`src/rtl/mix_bus_sequencer_if.sv`:
```
// Sample-bus bundle between the oscillator side and the mixer side of mix_bus_sequencer.
// i_trigger exists only when MIX_EXT_TRIGGER_EN is defined.
interface mix_bus_sequencer_if;
    logic       i_enable;
    logic [7:0] i_osc1_sample;
    logic [7:0] i_osc2_sample;
    logic [2:0] i_level_1;
    logic [2:0] i_level_2;
`ifdef MIX_EXT_TRIGGER_EN
    logic       i_trigger;
`endif
    logic [7:0] o_sample;
    logic       o_sample_1_load;
    logic       o_sample_2_load;
    logic       o_execute;
    logic [2:0] o_sample_1_level;
    logic [2:0] o_sample_2_level;
    logic       o_busy;
    logic       o_overrun;

    modport master (
`ifdef MIX_EXT_TRIGGER_EN
        input  i_trigger,
`endif
        input  i_enable, i_osc1_sample, i_osc2_sample, i_level_1, i_level_2,
        output o_sample, o_sample_1_load, o_sample_2_load, o_execute,
        output o_sample_1_level, o_sample_2_level, o_busy, o_overrun
    );

    modport slave (
`ifdef MIX_EXT_TRIGGER_EN
        output i_trigger,
`endif
        output i_enable, i_osc1_sample, i_osc2_sample, i_level_1, i_level_2,
        input  o_sample, o_sample_1_load, o_sample_2_load, o_execute,
        input  o_sample_1_level, o_sample_2_level, o_busy, o_overrun
    );
endinterface

```
`src/rtl/mix_bus_sequencer.sv`:
```
// Multiplexes two oscillator samples onto one bus as a LOAD1/LOAD2/EXEC frame per sample period.
// Define MIX_EXT_TRIGGER_EN to request frames from i_trigger rising edges instead of the internal divider.
module mix_bus_sequencer #(
    parameter int CLK_DIV = 256,
    parameter int DIV_W   = 16
) (
    input  logic               i_clock,
    input  logic               i_reset,
    mix_bus_sequencer_if.master bus
);

    typedef enum logic [1:0] {IDLE, LOAD1, LOAD2, EXEC} state_t;

    state_t     state_q;
    logic [7:0] sample_q;
    logic [7:0] snap2_q;
    logic [2:0] level1_q;
    logic [2:0] level2_q;
    logic       load1_q;
    logic       load2_q;
    logic       exec_q;
    logic       busy_q;
    logic       overrun_q;
    logic       req;

    function automatic logic [2:0] clamp_level(input logic [2:0] code);
        return (code > 3'd5) ? 3'd5 : code;
    endfunction

`ifdef MIX_EXT_TRIGGER_EN
    // Two sync flops, then a registered edge detect: LOAD1 lands 4 cycles after the rise.
    logic sync1_q, sync2_q, prev_q, edge_q;

    always_ff @(posedge i_clock or posedge i_reset) begin
        if (i_reset) begin
            sync1_q <= 1'b0;
            sync2_q <= 1'b0;
            prev_q  <= 1'b0;
            edge_q  <= 1'b0;
        end else begin
            sync1_q <= bus.i_trigger;
            sync2_q <= sync1_q;
            prev_q  <= sync2_q;
            edge_q  <= sync2_q & ~prev_q;
        end
    end

    assign req = edge_q & bus.i_enable;
`else
    localparam logic [DIV_W-1:0] DIV_LAST = DIV_W'(CLK_DIV - 1);

    logic [DIV_W-1:0] div_q;
    logic [DIV_W-1:0] div_d;

    always_comb begin
        div_d = '0;
        if (bus.i_enable && (div_q != DIV_LAST))
            div_d = div_q + 1'b1;
    end

    always_ff @(posedge i_clock or posedge i_reset) begin
        if (i_reset)
            div_q <= '0;
        else
            div_q <= div_d;
    end

    assign req = bus.i_enable && (div_q == DIV_LAST);
`endif

    always_ff @(posedge i_clock or posedge i_reset) begin
        if (i_reset) begin
            state_q   <= IDLE;
            sample_q  <= '0;
            snap2_q   <= '0;
            level1_q  <= '0;
            level2_q  <= '0;
            load1_q   <= 1'b0;
            load2_q   <= 1'b0;
            exec_q    <= 1'b0;
            busy_q    <= 1'b0;
            overrun_q <= 1'b0;
        end else begin
            load1_q <= 1'b0;
            load2_q <= 1'b0;
            exec_q  <= 1'b0;
            if (req && (state_q != IDLE))
                overrun_q <= 1'b1;
            case (state_q)
                IDLE: begin
                    // The bus register doubles as the source-1 snapshot.
                    if (req) begin
                        state_q  <= LOAD1;
                        sample_q <= bus.i_osc1_sample;
                        snap2_q  <= bus.i_osc2_sample;
                        level1_q <= clamp_level(bus.i_level_1);
                        level2_q <= clamp_level(bus.i_level_2);
                        load1_q  <= 1'b1;
                        busy_q   <= 1'b1;
                    end
                end
                LOAD1: begin
                    state_q  <= LOAD2;
                    sample_q <= snap2_q;
                    load2_q  <= 1'b1;
                end
                LOAD2: begin
                    state_q <= EXEC;
                    exec_q  <= 1'b1;
                end
                default: begin
                    state_q <= IDLE;
                    busy_q  <= 1'b0;
                end
            endcase
        end
    end

    assign bus.o_sample         = sample_q;
    assign bus.o_sample_1_load  = load1_q;
    assign bus.o_sample_2_load  = load2_q;
    assign bus.o_execute        = exec_q;
    assign bus.o_sample_1_level = level1_q;
    assign bus.o_sample_2_level = level2_q;
    assign bus.o_busy           = busy_q;
    assign bus.o_overrun        = overrun_q;

endmodule
```
`src/flat_wrapper.sv`:
```
// flat-port wrapper written by rule: the top's interface ports become plain ports
module mix_bus_sequencer_flat 
#(
    parameter int CLK_DIV = 256,
    parameter int DIV_W   = 16
)
  (i_clock, i_reset, bus_i_enable, bus_i_osc1_sample, bus_i_osc2_sample, bus_i_level_1, bus_i_level_2, bus_o_sample, bus_o_sample_1_load, bus_o_sample_2_load, bus_o_execute, bus_o_sample_1_level, bus_o_sample_2_level, bus_o_busy, bus_o_overrun);
  mix_bus_sequencer_if bus_i ();
  input  logic i_clock;
  input  logic i_reset;
  input wire logic [$bits(bus_i.i_enable)-1:0] bus_i_enable;
  input wire logic [$bits(bus_i.i_osc1_sample)-1:0] bus_i_osc1_sample;
  input wire logic [$bits(bus_i.i_osc2_sample)-1:0] bus_i_osc2_sample;
  input wire logic [$bits(bus_i.i_level_1)-1:0] bus_i_level_1;
  input wire logic [$bits(bus_i.i_level_2)-1:0] bus_i_level_2;
  output wire logic [$bits(bus_i.o_sample)-1:0] bus_o_sample;
  output wire logic [$bits(bus_i.o_sample_1_load)-1:0] bus_o_sample_1_load;
  output wire logic [$bits(bus_i.o_sample_2_load)-1:0] bus_o_sample_2_load;
  output wire logic [$bits(bus_i.o_execute)-1:0] bus_o_execute;
  output wire logic [$bits(bus_i.o_sample_1_level)-1:0] bus_o_sample_1_level;
  output wire logic [$bits(bus_i.o_sample_2_level)-1:0] bus_o_sample_2_level;
  output wire logic [$bits(bus_i.o_busy)-1:0] bus_o_busy;
  output wire logic [$bits(bus_i.o_overrun)-1:0] bus_o_overrun;
  assign bus_i.i_enable = bus_i_enable;
  assign bus_i.i_osc1_sample = bus_i_osc1_sample;
  assign bus_i.i_osc2_sample = bus_i_osc2_sample;
  assign bus_i.i_level_1 = bus_i_level_1;
  assign bus_i.i_level_2 = bus_i_level_2;
  assign bus_o_sample = bus_i.o_sample;
  assign bus_o_sample_1_load = bus_i.o_sample_1_load;
  assign bus_o_sample_2_load = bus_i.o_sample_2_load;
  assign bus_o_execute = bus_i.o_execute;
  assign bus_o_sample_1_level = bus_i.o_sample_1_level;
  assign bus_o_sample_2_level = bus_i.o_sample_2_level;
  assign bus_o_busy = bus_i.o_busy;
  assign bus_o_overrun = bus_i.o_overrun;
  mix_bus_sequencer #(.CLK_DIV(CLK_DIV), .DIV_W(DIV_W)) u_core (.i_clock(i_clock), .i_reset(i_reset), .bus(bus_i));
endmodule
```
`config.mk`:
```
export PLATFORM = ihp-sg13g2
export DESIGN_NAME = mix_bus_sequencer_flat
export DESIGN_NICKNAME = d
export VERILOG_FILES = /design/src/rtl/mix_bus_sequencer_if.sv /design/src/rtl/mix_bus_sequencer.sv /design/src/flat_wrapper.sv
export SDC_FILE = /design/constraint.sdc
export NUM_CORES = 1
export LEC_CHECK = 0
export BUFFER_PORTS_ARGS = -buffer_cell sg13g2_buf_2
export CORE_UTILIZATION = 50
export CTS_CLUSTER_DIAMETER = 30
export DETAILED_ROUTE_END_ITERATION = 12
export PLACE_DENSITY = 0.85
export SETUP_SLACK_MARGIN = 0.1
export SLEW_MARGIN = 5
export SYNTH_ARGS = -nofsm -noshare
export SYNTH_HDL_FRONTEND = slang
export SYNTH_SLANG_ARGS = --single-unit
```
`constraint.sdc`:
```
create_clock -name i_clock -period 1.5 [get_ports i_clock]
set_input_delay 0.375 -clock i_clock [delete_from_list [all_inputs] [get_ports i_clock]]
set_output_delay 0.375 -clock i_clock [all_outputs]
set_load 0.1 [all_outputs]
```
`ihp-sg13g2_excerpts/config.mk`:
```
# From ihp-sg13g2/config.mk (excerpt)
# A value set with ?= is a default, which the design's own settings replace.
export DONT_USE_CELLS += \
sg13g2_lgcp_1 \
sg13g2_sighold \
sg13g2_slgcp_1 \
sg13g2_dfrbp_2
export IO_PLACER_V ?= Metal2
export IO_PLACER_H ?= Metal3
export CORE_MARGIN ?= 17.5
export PLACE_DENSITY ?= 0.65
export MIN_ROUTING_LAYER    ?= Metal2
export MAX_ROUTING_LAYER    ?= Metal5
```
`ihp-sg13g2_excerpts/tech.lef`:
```
# From ihp-sg13g2/lef/sg13g2_tech.lef (excerpt)
LAYER Metal2
  TYPE ROUTING ;
  DIRECTION VERTICAL ;
  PITCH 0.48 ;
  WIDTH 0.20 ;
END Metal2
LAYER Metal3
  TYPE ROUTING ;
  DIRECTION HORIZONTAL ;
  PITCH 0.42 ;
  WIDTH 0.20 ;
END Metal3
LAYER Metal4
  TYPE ROUTING ;
  DIRECTION VERTICAL ;
  PITCH 0.48 ;
  WIDTH 0.20 ;
END Metal4
LAYER Metal5
  TYPE ROUTING ;
  DIRECTION HORIZONTAL ;
  PITCH 0.42 ;
  WIDTH 0.20 ;
END Metal5
# From ihp-sg13g2/lef/sg13g2_stdcell.lef (excerpt)
SITE CoreSite
  CLASS CORE ;
  SIZE 0.48 BY 3.78 ;
END CoreSite
```
`ihp-sg13g2_excerpts/setRC.tcl`:
```
# From ihp-sg13g2/setRC.tcl (excerpt)
# Resistance in kohm and capacitance in pF, per um of wire. Final timing uses extracted values instead.
set_layer_rc -layer Metal2 -resistance 2.53519E-03 -capacitance 1.69121E-04
set_layer_rc -layer Metal3 -resistance 1.54329E-03 -capacitance 1.82832E-04
set_layer_rc -layer Metal4 -resistance 6.31424E-04 -capacitance 1.66454E-04
set_layer_rc -layer Metal5 -resistance 6.84051E-04 -capacitance 8.57431E-05
set_wire_rc -signal -resistance 2.07259E-03 -capacitance 1.73072E-04
set_wire_rc -clock -resistance 2.48603E-03 -capacitance 1.44812E-04
```
`ihp-sg13g2_excerpts/cells.lib`:
```
/* An excerpt, not the whole library; the values are those that the flow read. It holds, for a
   selection of cell families, the type with the most instances after synthesis (run 1). It also
   covers part of the worst setup path after layout (run 1). Some of that path's arcs have their
   delay table, with only the index points near the path's slews and loads. Where several tables fit
   an arc's edges, the slowest sets its delay; tables that set no delay on this path are left out.
   Everything else is left out. */
/* ihp-sg13g2/lib/sg13g2_stdcell_typ_1p20V_25C.lib */
library (sg13g2_stdcell_typ_1p20V_25C) {
  delay_model : table_lookup;
  capacitive_load_unit (1,pf);
  leakage_power_unit : "1pW";
  time_unit : "1ns";
  voltage_unit : "1V";
  nom_temperature : 25;
  nom_voltage : 1.2;
  operating_conditions (sg13g2_stdcell_typ_1p20V_25C) {
    process : 1;
    temperature : 25;
    voltage : 1.2;
  }
  lu_table_template (TIMING_DELAY_7x7ds1) {
    variable_1 : input_net_transition;
    variable_2 : total_output_net_capacitance;
  }
  cell (sg13g2_and3_1) {
    area : 12.7008;
    pin (X) {
      direction : "output";
      function : "(A*B*C)";
      timing () {
        related_pin : "B";
        timing_sense : positive_unate;
        timing_type : combinational;
        cell_rise (TIMING_DELAY_7x7ds1) {
          index_1 ("0.0966, 0.174");
          index_2 ("0.001, 0.0234");
          values ( \
            "0.129781, 0.205969", \
            "0.152556, 0.230409" \
          );
        }
      }
    }
    pin (A) {
      direction : "input";
      capacitance : 0.00253572;
      rise_capacitance : 0.0025286;
      fall_capacitance : 0.00254283;
    }
    pin (B) {
      direction : "input";
      capacitance : 0.00251441;
      rise_capacitance : 0.00255653;
      fall_capacitance : 0.00247229;
    }
    pin (C) {
      direction : "input";
      capacitance : 0.00252248;
      rise_capacitance : 0.00257661;
      fall_capacitance : 0.00246835;
    }
  }
  cell (sg13g2_buf_1) {
    area : 7.2576;
    pin (X) {
      direction : "output";
      function : "A";
      timing () {
        related_pin : "A";
        timing_sense : positive_unate;
        timing_type : combinational;
        cell_rise (TIMING_DELAY_7x7ds1) {
          index_1 ("0.0186, 0.0966");
          index_2 ("0.039, 0.0648");
          values ( \
            "0.158891, 0.230819", \
            "0.192875, 0.26469" \
          );
        }
      }
    }
    pin (A) {
      direction : "input";
      capacitance : 0.00226339;
      rise_capacitance : 0.00229273;
      fall_capacitance : 0.00223405;
    }
  }
  cell (sg13g2_dfrbpq_1) {
    area : 48.9888;
    cell_leakage_power : 510.516;
    pin (Q) {
      direction : "output";
      function : "IQ";
      timing () {
        related_pin : "CLK";
        timing_sense : non_unate;
        timing_type : rising_edge;
        cell_rise (TIMING_DELAY_7x7ds1) {
          index_1 ("0.0186, 0.0966, 0.174");
          index_2 ("0.0234, 0.039");
          values ( \
            "0.221556, 0.264872", \
            "0.259702, 0.303134", \
            "0.28525, 0.328671" \
          );
        }
      }
    }
    pin (CLK) {
      direction : "input";
      capacitance : 0.00276968;
      rise_capacitance : 0.00296935;
      fall_capacitance : 0.00253673;
    }
    pin (D) {
      direction : "input";
      capacitance : 0.00141962;
      rise_capacitance : 0.00140953;
      fall_capacitance : 0.00142972;
    }
    pin (RESET_B) {
      direction : "input";
      capacitance : 0.00508666;
      rise_capacitance : 0.00509659;
      fall_capacitance : 0.00507838;
    }
    ff (IQ,IQN) {
      clear : "RESET_B'";
      clocked_on : "CLK";
      next_state : "D";
    }
  }
  cell (sg13g2_mux2_1) {
    area : 18.144;
    cell_leakage_power : 246.339;
    pin (X) {
      direction : "output";
      function : "(!S*A0)+(S*A1)";
      timing () {
        related_pin : "S";
        timing_sense : negative_unate;
        timing_type : combinational;
        when : "(A0 * !A1)";
        cell_fall (TIMING_DELAY_7x7ds1) {
          index_1 ("0.174, 0.3294");
          index_2 ("0.001, 0.0234");
          values ( \
            "0.193266, 0.259153", \
            "0.223782, 0.289763" \
          );
        }
      }
    }
    pin (A0) {
      direction : "input";
      capacitance : 0.00278055;
      rise_capacitance : 0.00282301;
      fall_capacitance : 0.00273808;
    }
    pin (A1) {
      direction : "input";
      capacitance : 0.00288461;
      rise_capacitance : 0.0029269;
      fall_capacitance : 0.00284232;
    }
    pin (S) {
      direction : "input";
      capacitance : 0.00505031;
      rise_capacitance : 0.00509659;
      fall_capacitance : 0.00500403;
    }
  }
  cell (sg13g2_nand4_1) {
    area : 10.8864;
    pin (Y) {
      direction : "output";
      function : "!(A*B*C*D)";
      timing () {
        related_pin : "B";
        timing_sense : negative_unate;
        timing_type : combinational;
        cell_fall (TIMING_DELAY_7x7ds1) {
          index_1 ("0.0966, 0.174");
          index_2 ("0.001, 0.0234");
          values ( \
            "0.0971045, 0.281225", \
            "0.115536, 0.311595" \
          );
        }
      }
    }
    pin (A) {
      direction : "input";
      capacitance : 0.00287103;
      rise_capacitance : 0.00290247;
      fall_capacitance : 0.00283958;
    }
    pin (B) {
      direction : "input";
      capacitance : 0.00301034;
      rise_capacitance : 0.00310698;
      fall_capacitance : 0.00291369;
    }
    pin (C) {
      direction : "input";
      capacitance : 0.00302907;
      rise_capacitance : 0.00313842;
      fall_capacitance : 0.00291972;
    }
    pin (D) {
      direction : "input";
      capacitance : 0.00299934;
      rise_capacitance : 0.00312127;
      fall_capacitance : 0.00287742;
    }
  }
  cell (sg13g2_nor2_1) {
    area : 7.2576;
    cell_leakage_power : 82.9235;
    pin (Y) {
      direction : "output";
      function : "!(A+B)";
    }
    pin (A) {
      direction : "input";
      capacitance : 0.00304068;
      rise_capacitance : 0.00301218;
      fall_capacitance : 0.00306918;
    }
    pin (B) {
      direction : "input";
      capacitance : 0.00291906;
      rise_capacitance : 0.00299277;
      fall_capacitance : 0.00284534;
    }
  }
  cell (sg13g2_nor4_2) {
    area : 21.7728;
    pin (Y) {
      direction : "output";
      function : "!(A+B+C+D)";
      timing () {
        related_pin : "B";
        timing_sense : negative_unate;
        timing_type : combinational;
        cell_rise (TIMING_DELAY_7x7ds1) {
          index_1 ("0.174, 0.3294");
          index_2 ("0.001, 0.0468");
          values ( \
            "0.148284, 0.429142", \
            "0.171035, 0.469407" \
          );
        }
      }
    }
    pin (A) {
      direction : "input";
      capacitance : 0.00575888;
      rise_capacitance : 0.00569235;
      fall_capacitance : 0.0058254;
    }
    pin (B) {
      direction : "input";
      capacitance : 0.00571716;
      rise_capacitance : 0.00569981;
      fall_capacitance : 0.0057345;
    }
    pin (C) {
      direction : "input";
      capacitance : 0.00567206;
      rise_capacitance : 0.00570015;
      fall_capacitance : 0.00564397;
    }
    pin (D) {
      direction : "input";
      capacitance : 0.00553397;
      rise_capacitance : 0.00571868;
      fall_capacitance : 0.00534926;
    }
  }
  cell (sg13g2_xnor2_1) {
    area : 14.5152;
    cell_leakage_power : 194.767;
    pin (Y) {
      direction : "output";
      function : "!(A^B)";
    }
    pin (A) {
      direction : "input";
      capacitance : 0.00562179;
      rise_capacitance : 0.00565498;
      fall_capacitance : 0.0055886;
    }
    pin (B) {
      direction : "input";
      capacitance : 0.00508831;
      rise_capacitance : 0.00510961;
      fall_capacitance : 0.00506701;
    }
  }
}
```
# Use of the excerpt's cells after synthesis (run 1)
# cell_type n area_um2
set synth_cells_by_type {}
lappend synth_cells_by_type {dfrbpq_1 45 2204.5}
lappend synth_cells_by_type {nor2_1 31 225.0}
lappend synth_cells_by_type {mux2_1 14 254.0}
lappend synth_cells_by_type {xnor2_1 12 174.2}
lappend synth_cells_by_type {buf_1 6 43.5}
lappend synth_cells_by_type {nand4_1 4 43.5}
lappend synth_cells_by_type {and3_1 2 25.4}
lappend synth_cells_by_type {nor4_2 1 21.8}
lappend synth_cells_by_type {{other types (19)} 73 753.0}
lappend synth_cells_by_type {total 188 3744.9}

# Cell delays on the worst setup path of the routed design (run 1)
# Loads are pin plus wire capacitance. Wire resistance can move a delay away from a plain table lookup.
dict set report layout_launch {
  path_kind {flip-flop to flip-flop}
  launch_clk_at_ns 0.2289
}
# cell_type arc edge_in_out wire_delay_in_ns in_slew_ns load_pF arc_delay_ns t_out_ns
set layout_arcs {}
lappend layout_arcs {dfrbpq_1 {CLK -> Q} {rise -> rise} 0.0000 0.0462 0.0258 0.2416 0.4705}
lappend layout_arcs {nand4_1 {B -> Y} {rise -> fall} 0.0003 0.1105 0.0136 0.2050 0.6758}
lappend layout_arcs {nor4_2 {B -> Y} {fall -> rise} 0.0002 0.1823 0.0076 0.1900 0.8660}
lappend layout_arcs {and3_1 {B -> X} {rise -> rise} 0.0001 0.1324 0.0080 0.1643 1.0304}
lappend layout_arcs {buf_1 {A -> X} {rise -> rise} 0.0001 0.0509 0.0494 0.2014 1.2319}
lappend layout_arcs {mux2_1 {S -> X} {rise -> fall} 0.0005 0.2058 0.0051 0.2115 1.4440}
dict set report layout_capture {
  arrival_time_ns 1.4440
  required_ns 1.6107
  setup_slack_ns 0.1667
}

==> results of run 1 <==
==> worst max-delay path, stage by stage, from the launching register on <==
cell and delay (ns):
dfrbpq_1 0.24, nand4_1 0.21, nor4_2 0.19, and3_1 0.16, buf_1 0.20, mux2_1 0.21
==> where the power goes <==
group          switching [mW]  internal (mW)  total (mW)
combinational          0.0321         0.0287      0.0608
sequential            0.00498           1.62        1.63
clock                   0.251          0.226       0.477
total                   0.288           1.88        2.16
==> layer usage <==
layer,up-vias,track usage (%),share of wire [%]
Metal1,813,-,-
Metal4,0,0,1.1
Metal2,666,17.4,58
Metal3,18,9.47,41
Metal5,-,0,0
==> state kept, by name, summed over array words and instances (netlist names) <==
signal,count
u_core.div_q,16
u_core.bus.o_sample,8
u_core.snap2_q,8
u_core.bus.o_sample_1_level,3
u_core.bus.o_sample_2_level,3
u_core.state_q,2
u_core.bus.o_busy,1
u_core.bus.o_execute,1
u_core.bus.o_overrun,1
u_core.bus.o_sample_1_load,1
u_core.bus.o_sample_2_load,1
==> layout make-up <==
| cell class | instances | area (sq um) |
|---|---|---|
| sequential | 45 | 2200 |
| clock inverter | 3 | 16.3 |
| clock buffer | 9 | 131 |
| timing repair buffer | 64 | 561 |
| inverter | 7 | 38.1 |
| multi-input combinational | 126 | 1390 |
| fill | 354 | 2810 |
==> cells by family (layout without fill, tap and decap cells) <==
kind of cell,Yosys count,in the layout
buffers and inverters,17,83
DFF,45,45
xor gates and xnor gates,15,15
and+or+nand+nor,76,76
AOI/OAI and AO/OA,21,21
muxes,14,14
==> layout by cell type, fill, tap and decap left out, types with 5 or more instances in the layout <==
cell type	count
buf_2	49
nand2_1	6
dfrbpq_1	45
xnor2_1	12
nor2_1	31
a221oi_1	8
nand3_1	5
buf_1	14
mux2_1	14
nand2b_1	10
inv_1	10
buf_4	10
o21ai_1	10
==> stage by stage <==
step           cells  util, %  cell area, sq um
6_report         254     60.7              4340
3_5_place_dp     242     58.6              4180
2_1_floorplan    188        -              3740
4_1_cts          254     60.6              4330
3_3_place_gp     242     58.6              4180
5_1_grt          254     60.7              4340
==> path summary, 6_finish.rpt <==
path	from	cells past startpoint	endpoint	slack, ns
setup / recovery	u_core.div_q[4]	5	u_core.snap2_q[3]	0.17
hold / removal	u_core.bus.o_overrun	2	u_core.bus.o_overrun	0.28
setup reg to reg	u_core.div_q[4]	5	u_core.snap2_q[3]	0.17
hold reg to reg	u_core.bus.o_overrun	2	u_core.bus.o_overrun	0.28
max in group asynchronous	i_reset	4	u_core.bus.o_sample_2_load	0.72
min in group asynchronous	i_reset	2	u_core.bus.o_sample_1_level[0]	0.45
==> repair_timing <==
| item | CTS | global route |
|---|---|---|
| setup endpoints to repair | 0 | 15 |
| hold buffers | 0 | 0 |
| gates resized for setup | 0 | 4 |
==> impl_metrics.yaml, run 1 <==
run_status:
  status: "complete, no violations"
worst_setup_path:
  crit_required_ns: 1.61
  worst_setup_path_end_kind: "register"
  arrival_ns: 1.44
  critPathKind: "reg -> reg"
  setup.worst_path.start_class: "register"
  path_max_fanout: 8
layout:
  antenna_cells: 0
  syn_to_final_growth_pct: 15.8
  nNetsFinal: 278
  layout-drive-gt1-share_pct: 24.0
drt:
  wl_metal3_mm: 2.60
  first_pass_iters: 4
  ant_nets: 0
  dr_total_vias: 1497
  wl_metal2_mm: 3.67
  wl_metal4_um: 68
  wl_mm: 6.33
  routedWlPerCell_um: 24.9
  drc_errors: 0
  via_per_inst: 5.89
  drt-initial-drc-count: 76
sta:
  timing.final.crit_share_pct: 88.9
  fin_skew_ns: 0.00503
  slew_violations: 0
  max_freq_ghz: 0.750
  setup_viol: 0
  finalSetupTns_ns: 0
  worst_slew_pin_slew_ns: 0.218
  drv_fanout: 0
  fin_ws_ns: 0.167
  rsz0062_at_grt: "true"
  fin_hold_ws_ns: 0.283
  hold_viol_final: 0
  maxSlewHeadroom_pct: 91.3
  period_needed_ns: 1.33
global_routing:
  grt_pass1_wl_mm: 10.2
  grt_max_degree: 9
  antenna_found_initial: 0
  track_usage_pct: 6.47
  grt-ovfl-total: 0
  grt_pass1_vias: 1562
synth:
  synth_top_flop_cell: "dfrbpq_1"
  netlist_instances: 188
  synthMuxAreaShare_pct: 6.78
  synth_comb_area_leader: "simple AND/OR/NAND/NOR gates"
  synthTopCellsByCount: "dfrbpq_1, nor2_1, mux2_1, xnor2_1"
  yosysTopAreaCell: "dfrbpq_1"
  synth_area_sq_um: 3740
  synth_xor_area_share_pct: 5.81
  synthSimpleGateAreaFrac_pct: 18.0
  ys_types: 27
  synth_nets: 213
  synth-compound-area-share_pct: 6.44
  yosysMostFrequentCell: "dfrbpq_1"
  ys_warn_count: 1
  synth_top_cells_by_area: "dfrbpq_1, mux2_1, nor2_1, xnor2_1, a221oi_1"
  synth_top_area_share_pct: 58.9
  synth.avg_cell_area_sq_um: 19.9
  ys_seq_area_share_pct: 58.9
  ys_ff_latch: 45
die:
  rows: 22
  start_util_pct: 52.4
  die_area_sq_um: 14800
  taps: 0
  ios: 44
  die_height_um: 122
  chipWidth_um: 122
  core_sq_um: 7150
clock_tree:
  clk_path_buf_depth: 2
  clk_latency_ns: 0.23
  cts_setup_buffers: 0
  clk_pin_slew_ns: 0.05
  clock_sinks: 45
  htreeDepth: 3
  cts_buffers: 9
  root_buffer: "buf_4"
  cts_tree: "done"
hold_path:
  min_path_type: "reg -> reg"
power:
  p_leak_nw: 201
  power_density_nw_per_um2: 499
  p_total_mw: 2.16
  ir_drop_v: 0.00285
placed_design:
  io_buffers: 43
  dpl.hpwl_mm: 4.92
  finalWeightedCongestion: 0.508
  place_worst_setup_slack_ns: 0.197
job:
  drv_cap: 0
No activity file was read; power rests on OpenSTA's default activity.
==> run 2, diff against run 1 <==
--- a/config.mk
+++ b/config.mk
@@ -6,10 +6,11 @@
 export NUM_CORES = 1
 export LEC_CHECK = 0
 export BUFFER_PORTS_ARGS = -buffer_cell sg13g2_buf_2
-export CORE_UTILIZATION = 50
+export CORE_MARGIN = 17
+export CORE_UTILIZATION = 55
 export CTS_CLUSTER_DIAMETER = 30
 export DETAILED_ROUTE_END_ITERATION = 12
-export PLACE_DENSITY = 0.85
+export PLACE_DENSITY = 0.92
 export SETUP_SLACK_MARGIN = 0.1
 export SLEW_MARGIN = 5
 export SYNTH_ARGS = -nofsm -noshare
==> constraint.sdc (replaced) <==
create_clock -name i_clock -period 1.55 [get_ports i_clock]
set_input_delay 0.3875 -clock i_clock [delete_from_list [all_inputs] [get_ports i_clock]]
set_output_delay 0.3875 -clock i_clock [all_outputs]
set_load 0.1 [all_outputs]
==> impl_metrics.yaml, run 2 (synthesis results as in run 1) <==
run_status:
  status: "complete, no violations"
worst_setup_path:
  path_max_fanout: 7
  crit_buf_inv: 1
  crit_required_ns: 1.66
  critPathKind: "reg -> reg"
  worst_setup_path_end_kind: "register"
  slowest_stage: "and3_2"
  rr_startpoint: "u_core.div_q[0]"
  arrival_ns: 1.44
  setup.worst_path.start_class: "register"
  cpPeakStageDelay_ns: 0.25
  reg2regPathDepth: 5
  worstPathCellList: "nand4_1, nor4_2, and3_2, buf_1, mux2_1"
  cp_top_family: "simple AND/OR/NAND/NOR gates"
  worstReg2RegEnd: "u_core.snap2_q[0]"
  rrSetupSlack_ns: 0.22
global_routing:
  track_usage_pct: 6.75
  grt_pass1_wl_mm: 10.2
  antenna_found_initial: 0
  grt_pass1_vias: 1564
  grt-ovfl-total: 0
  grt_max_degree: 9
clock_tree:
  clk_latency_ns: 0.23
  clk_pin_slew_ns: 0.04
  clock_sinks: 45
  htreeDepth: 3
  cts_buffers: 9
  cts_tree: "done"
  cts_hold_buf: 0
  cts_setup_buffers: 0
  cts-resized-gates: 0
  clk_path_buf_depth: 2
  root_buffer: "buf_4"
die:
  die_area_sq_um: 13600
  core_sq_um: 6520
  die_height_um: 117
  ios: 44
  taps: 0
  start_util_pct: 57.5
  chipWidth_um: 117
  rows: 21
drt:
  wl_mm: 6.29
  dr_total_vias: 1520
  first_pass_iters: 4
  routedWlPerCell_um: 24.9
  ant_nets: 0
  via_per_inst: 6.01
  drc_errors: 0
  drt-initial-drc-count: 107
job:
  drv_cap: 0
hold_path:
  holdPathEnd: "u_core.bus.o_overrun"
  hp-start: "u_core.bus.o_overrun"
  whs_path_depth: 2
  min_path_type: "reg -> reg"
layout:
  antenna_cells: 0
  mostFrequentLayoutCells: "buf_2, dfrbpq_1, nor2_1"
  layout-drive-gt1-share_pct: 22.5
  finalNonFillerCells: 253
  nNetsFinal: 277
  regMostFlops: "u_core.div_q"
  syn_to_final_growth_pct: 15.3
  fillers: 300
  final_area_sq_um: 4320
  largest_register_ffs: 16
power:
  ir_drop_v: 0.0107
  p_total_mw: 2.09
  power_density_nw_per_um2: 484
  p_leak_nw: 163
sta:
  max_freq_ghz: 0.754
  setup_viol: 0
  drv_fanout: 0
  finalSetupTns_ns: 0
  slew_violations: 0
  period_needed_ns: 1.33
  hold_viol_final: 0
  timing.final.crit_share_pct: 85.6
  fin_skew_ns: 0.00554
  worst_slew_pin_slew_ns: 0.224
  rsz0062_at_grt: "true"
  maxSlewHeadroom_pct: 91.1
placed_design:
  io_buffers: 43
  dpl.hpwl_mm: 4.96
  place_area_sq_um: 4170
  dp_cells: 241
  finalWeightedCongestion: 0.495
## run 2: tightest hold or removal path: stages, from the launching register on
cell	delay, ns
dfrbpq_1	0.18
inv_1	0.04
o21ai_1	0.04
## run 2: worst max path at each step
stage	start	slack, ns	end	depth (start not counted)
after global placement	u_core.div_q[8]	0.27	u_core.snap2_q[3]	5
after detailed placement	u_core.div_q[0]	0.19	u_core.snap2_q[3]	5
after global routing	u_core.div_q[4]	0.09	u_core.bus.o_sample[4]	6
after CTS	u_core.div_q[0]	0.18	u_core.snap2_q[3]	5
after floorplan	i_reset	0.17	u_core.bus.o_busy	1
final	u_core.div_q[0]	0.22	u_core.snap2_q[0]	5
## run 2: layout make-up
cell class | instances | area, sq um | share of cell area (%)
sequential | 45 | 2200 | 51.1
multi-input combinational | 126 | 1390 | 32.2
timing repair buffer | 63 | 539 | 12.5
clock buffer | 9 | 131 | 3.03
inverter | 7 | 38.1 | 0.883
clock inverter | 3 | 16.3 | 0.378
## run 2: where the power goes
part	switching, mW	total, mW	internal (mW)
Combinational	0.0315	0.0573	0.0258
Sequential	0.00519	1.57	1.57
Clock	0.240	0.459	0.219
## run 2: routing by layer
layer	GRT usage, %	vias up	routed length [um]
Metal5	0	-	0
Metal4	0	0	178
Metal3	9.17	36	2490
Metal2	19.2	674	3630
Metal1	-	810	-
## run 2: per-stage QoR
| step | setup WS, ns | hold slack, ns | utilization (%) |
|---|---|---|---|
| 2_1_floorplan | 0.169 | 0.295 | - |
| 3_3_place_gp | 0.270 | 0.276 | 64.0 |
| 3_5_place_dp | 0.193 | 0.281 | 64.0 |
| 4_1_cts | 0.184 | 0.295 | 66.2 |
| 5_1_grt | 0.0882 | 0.321 | 66.2 |
| 6_report | 0.223 | 0.294 | 66.2 |
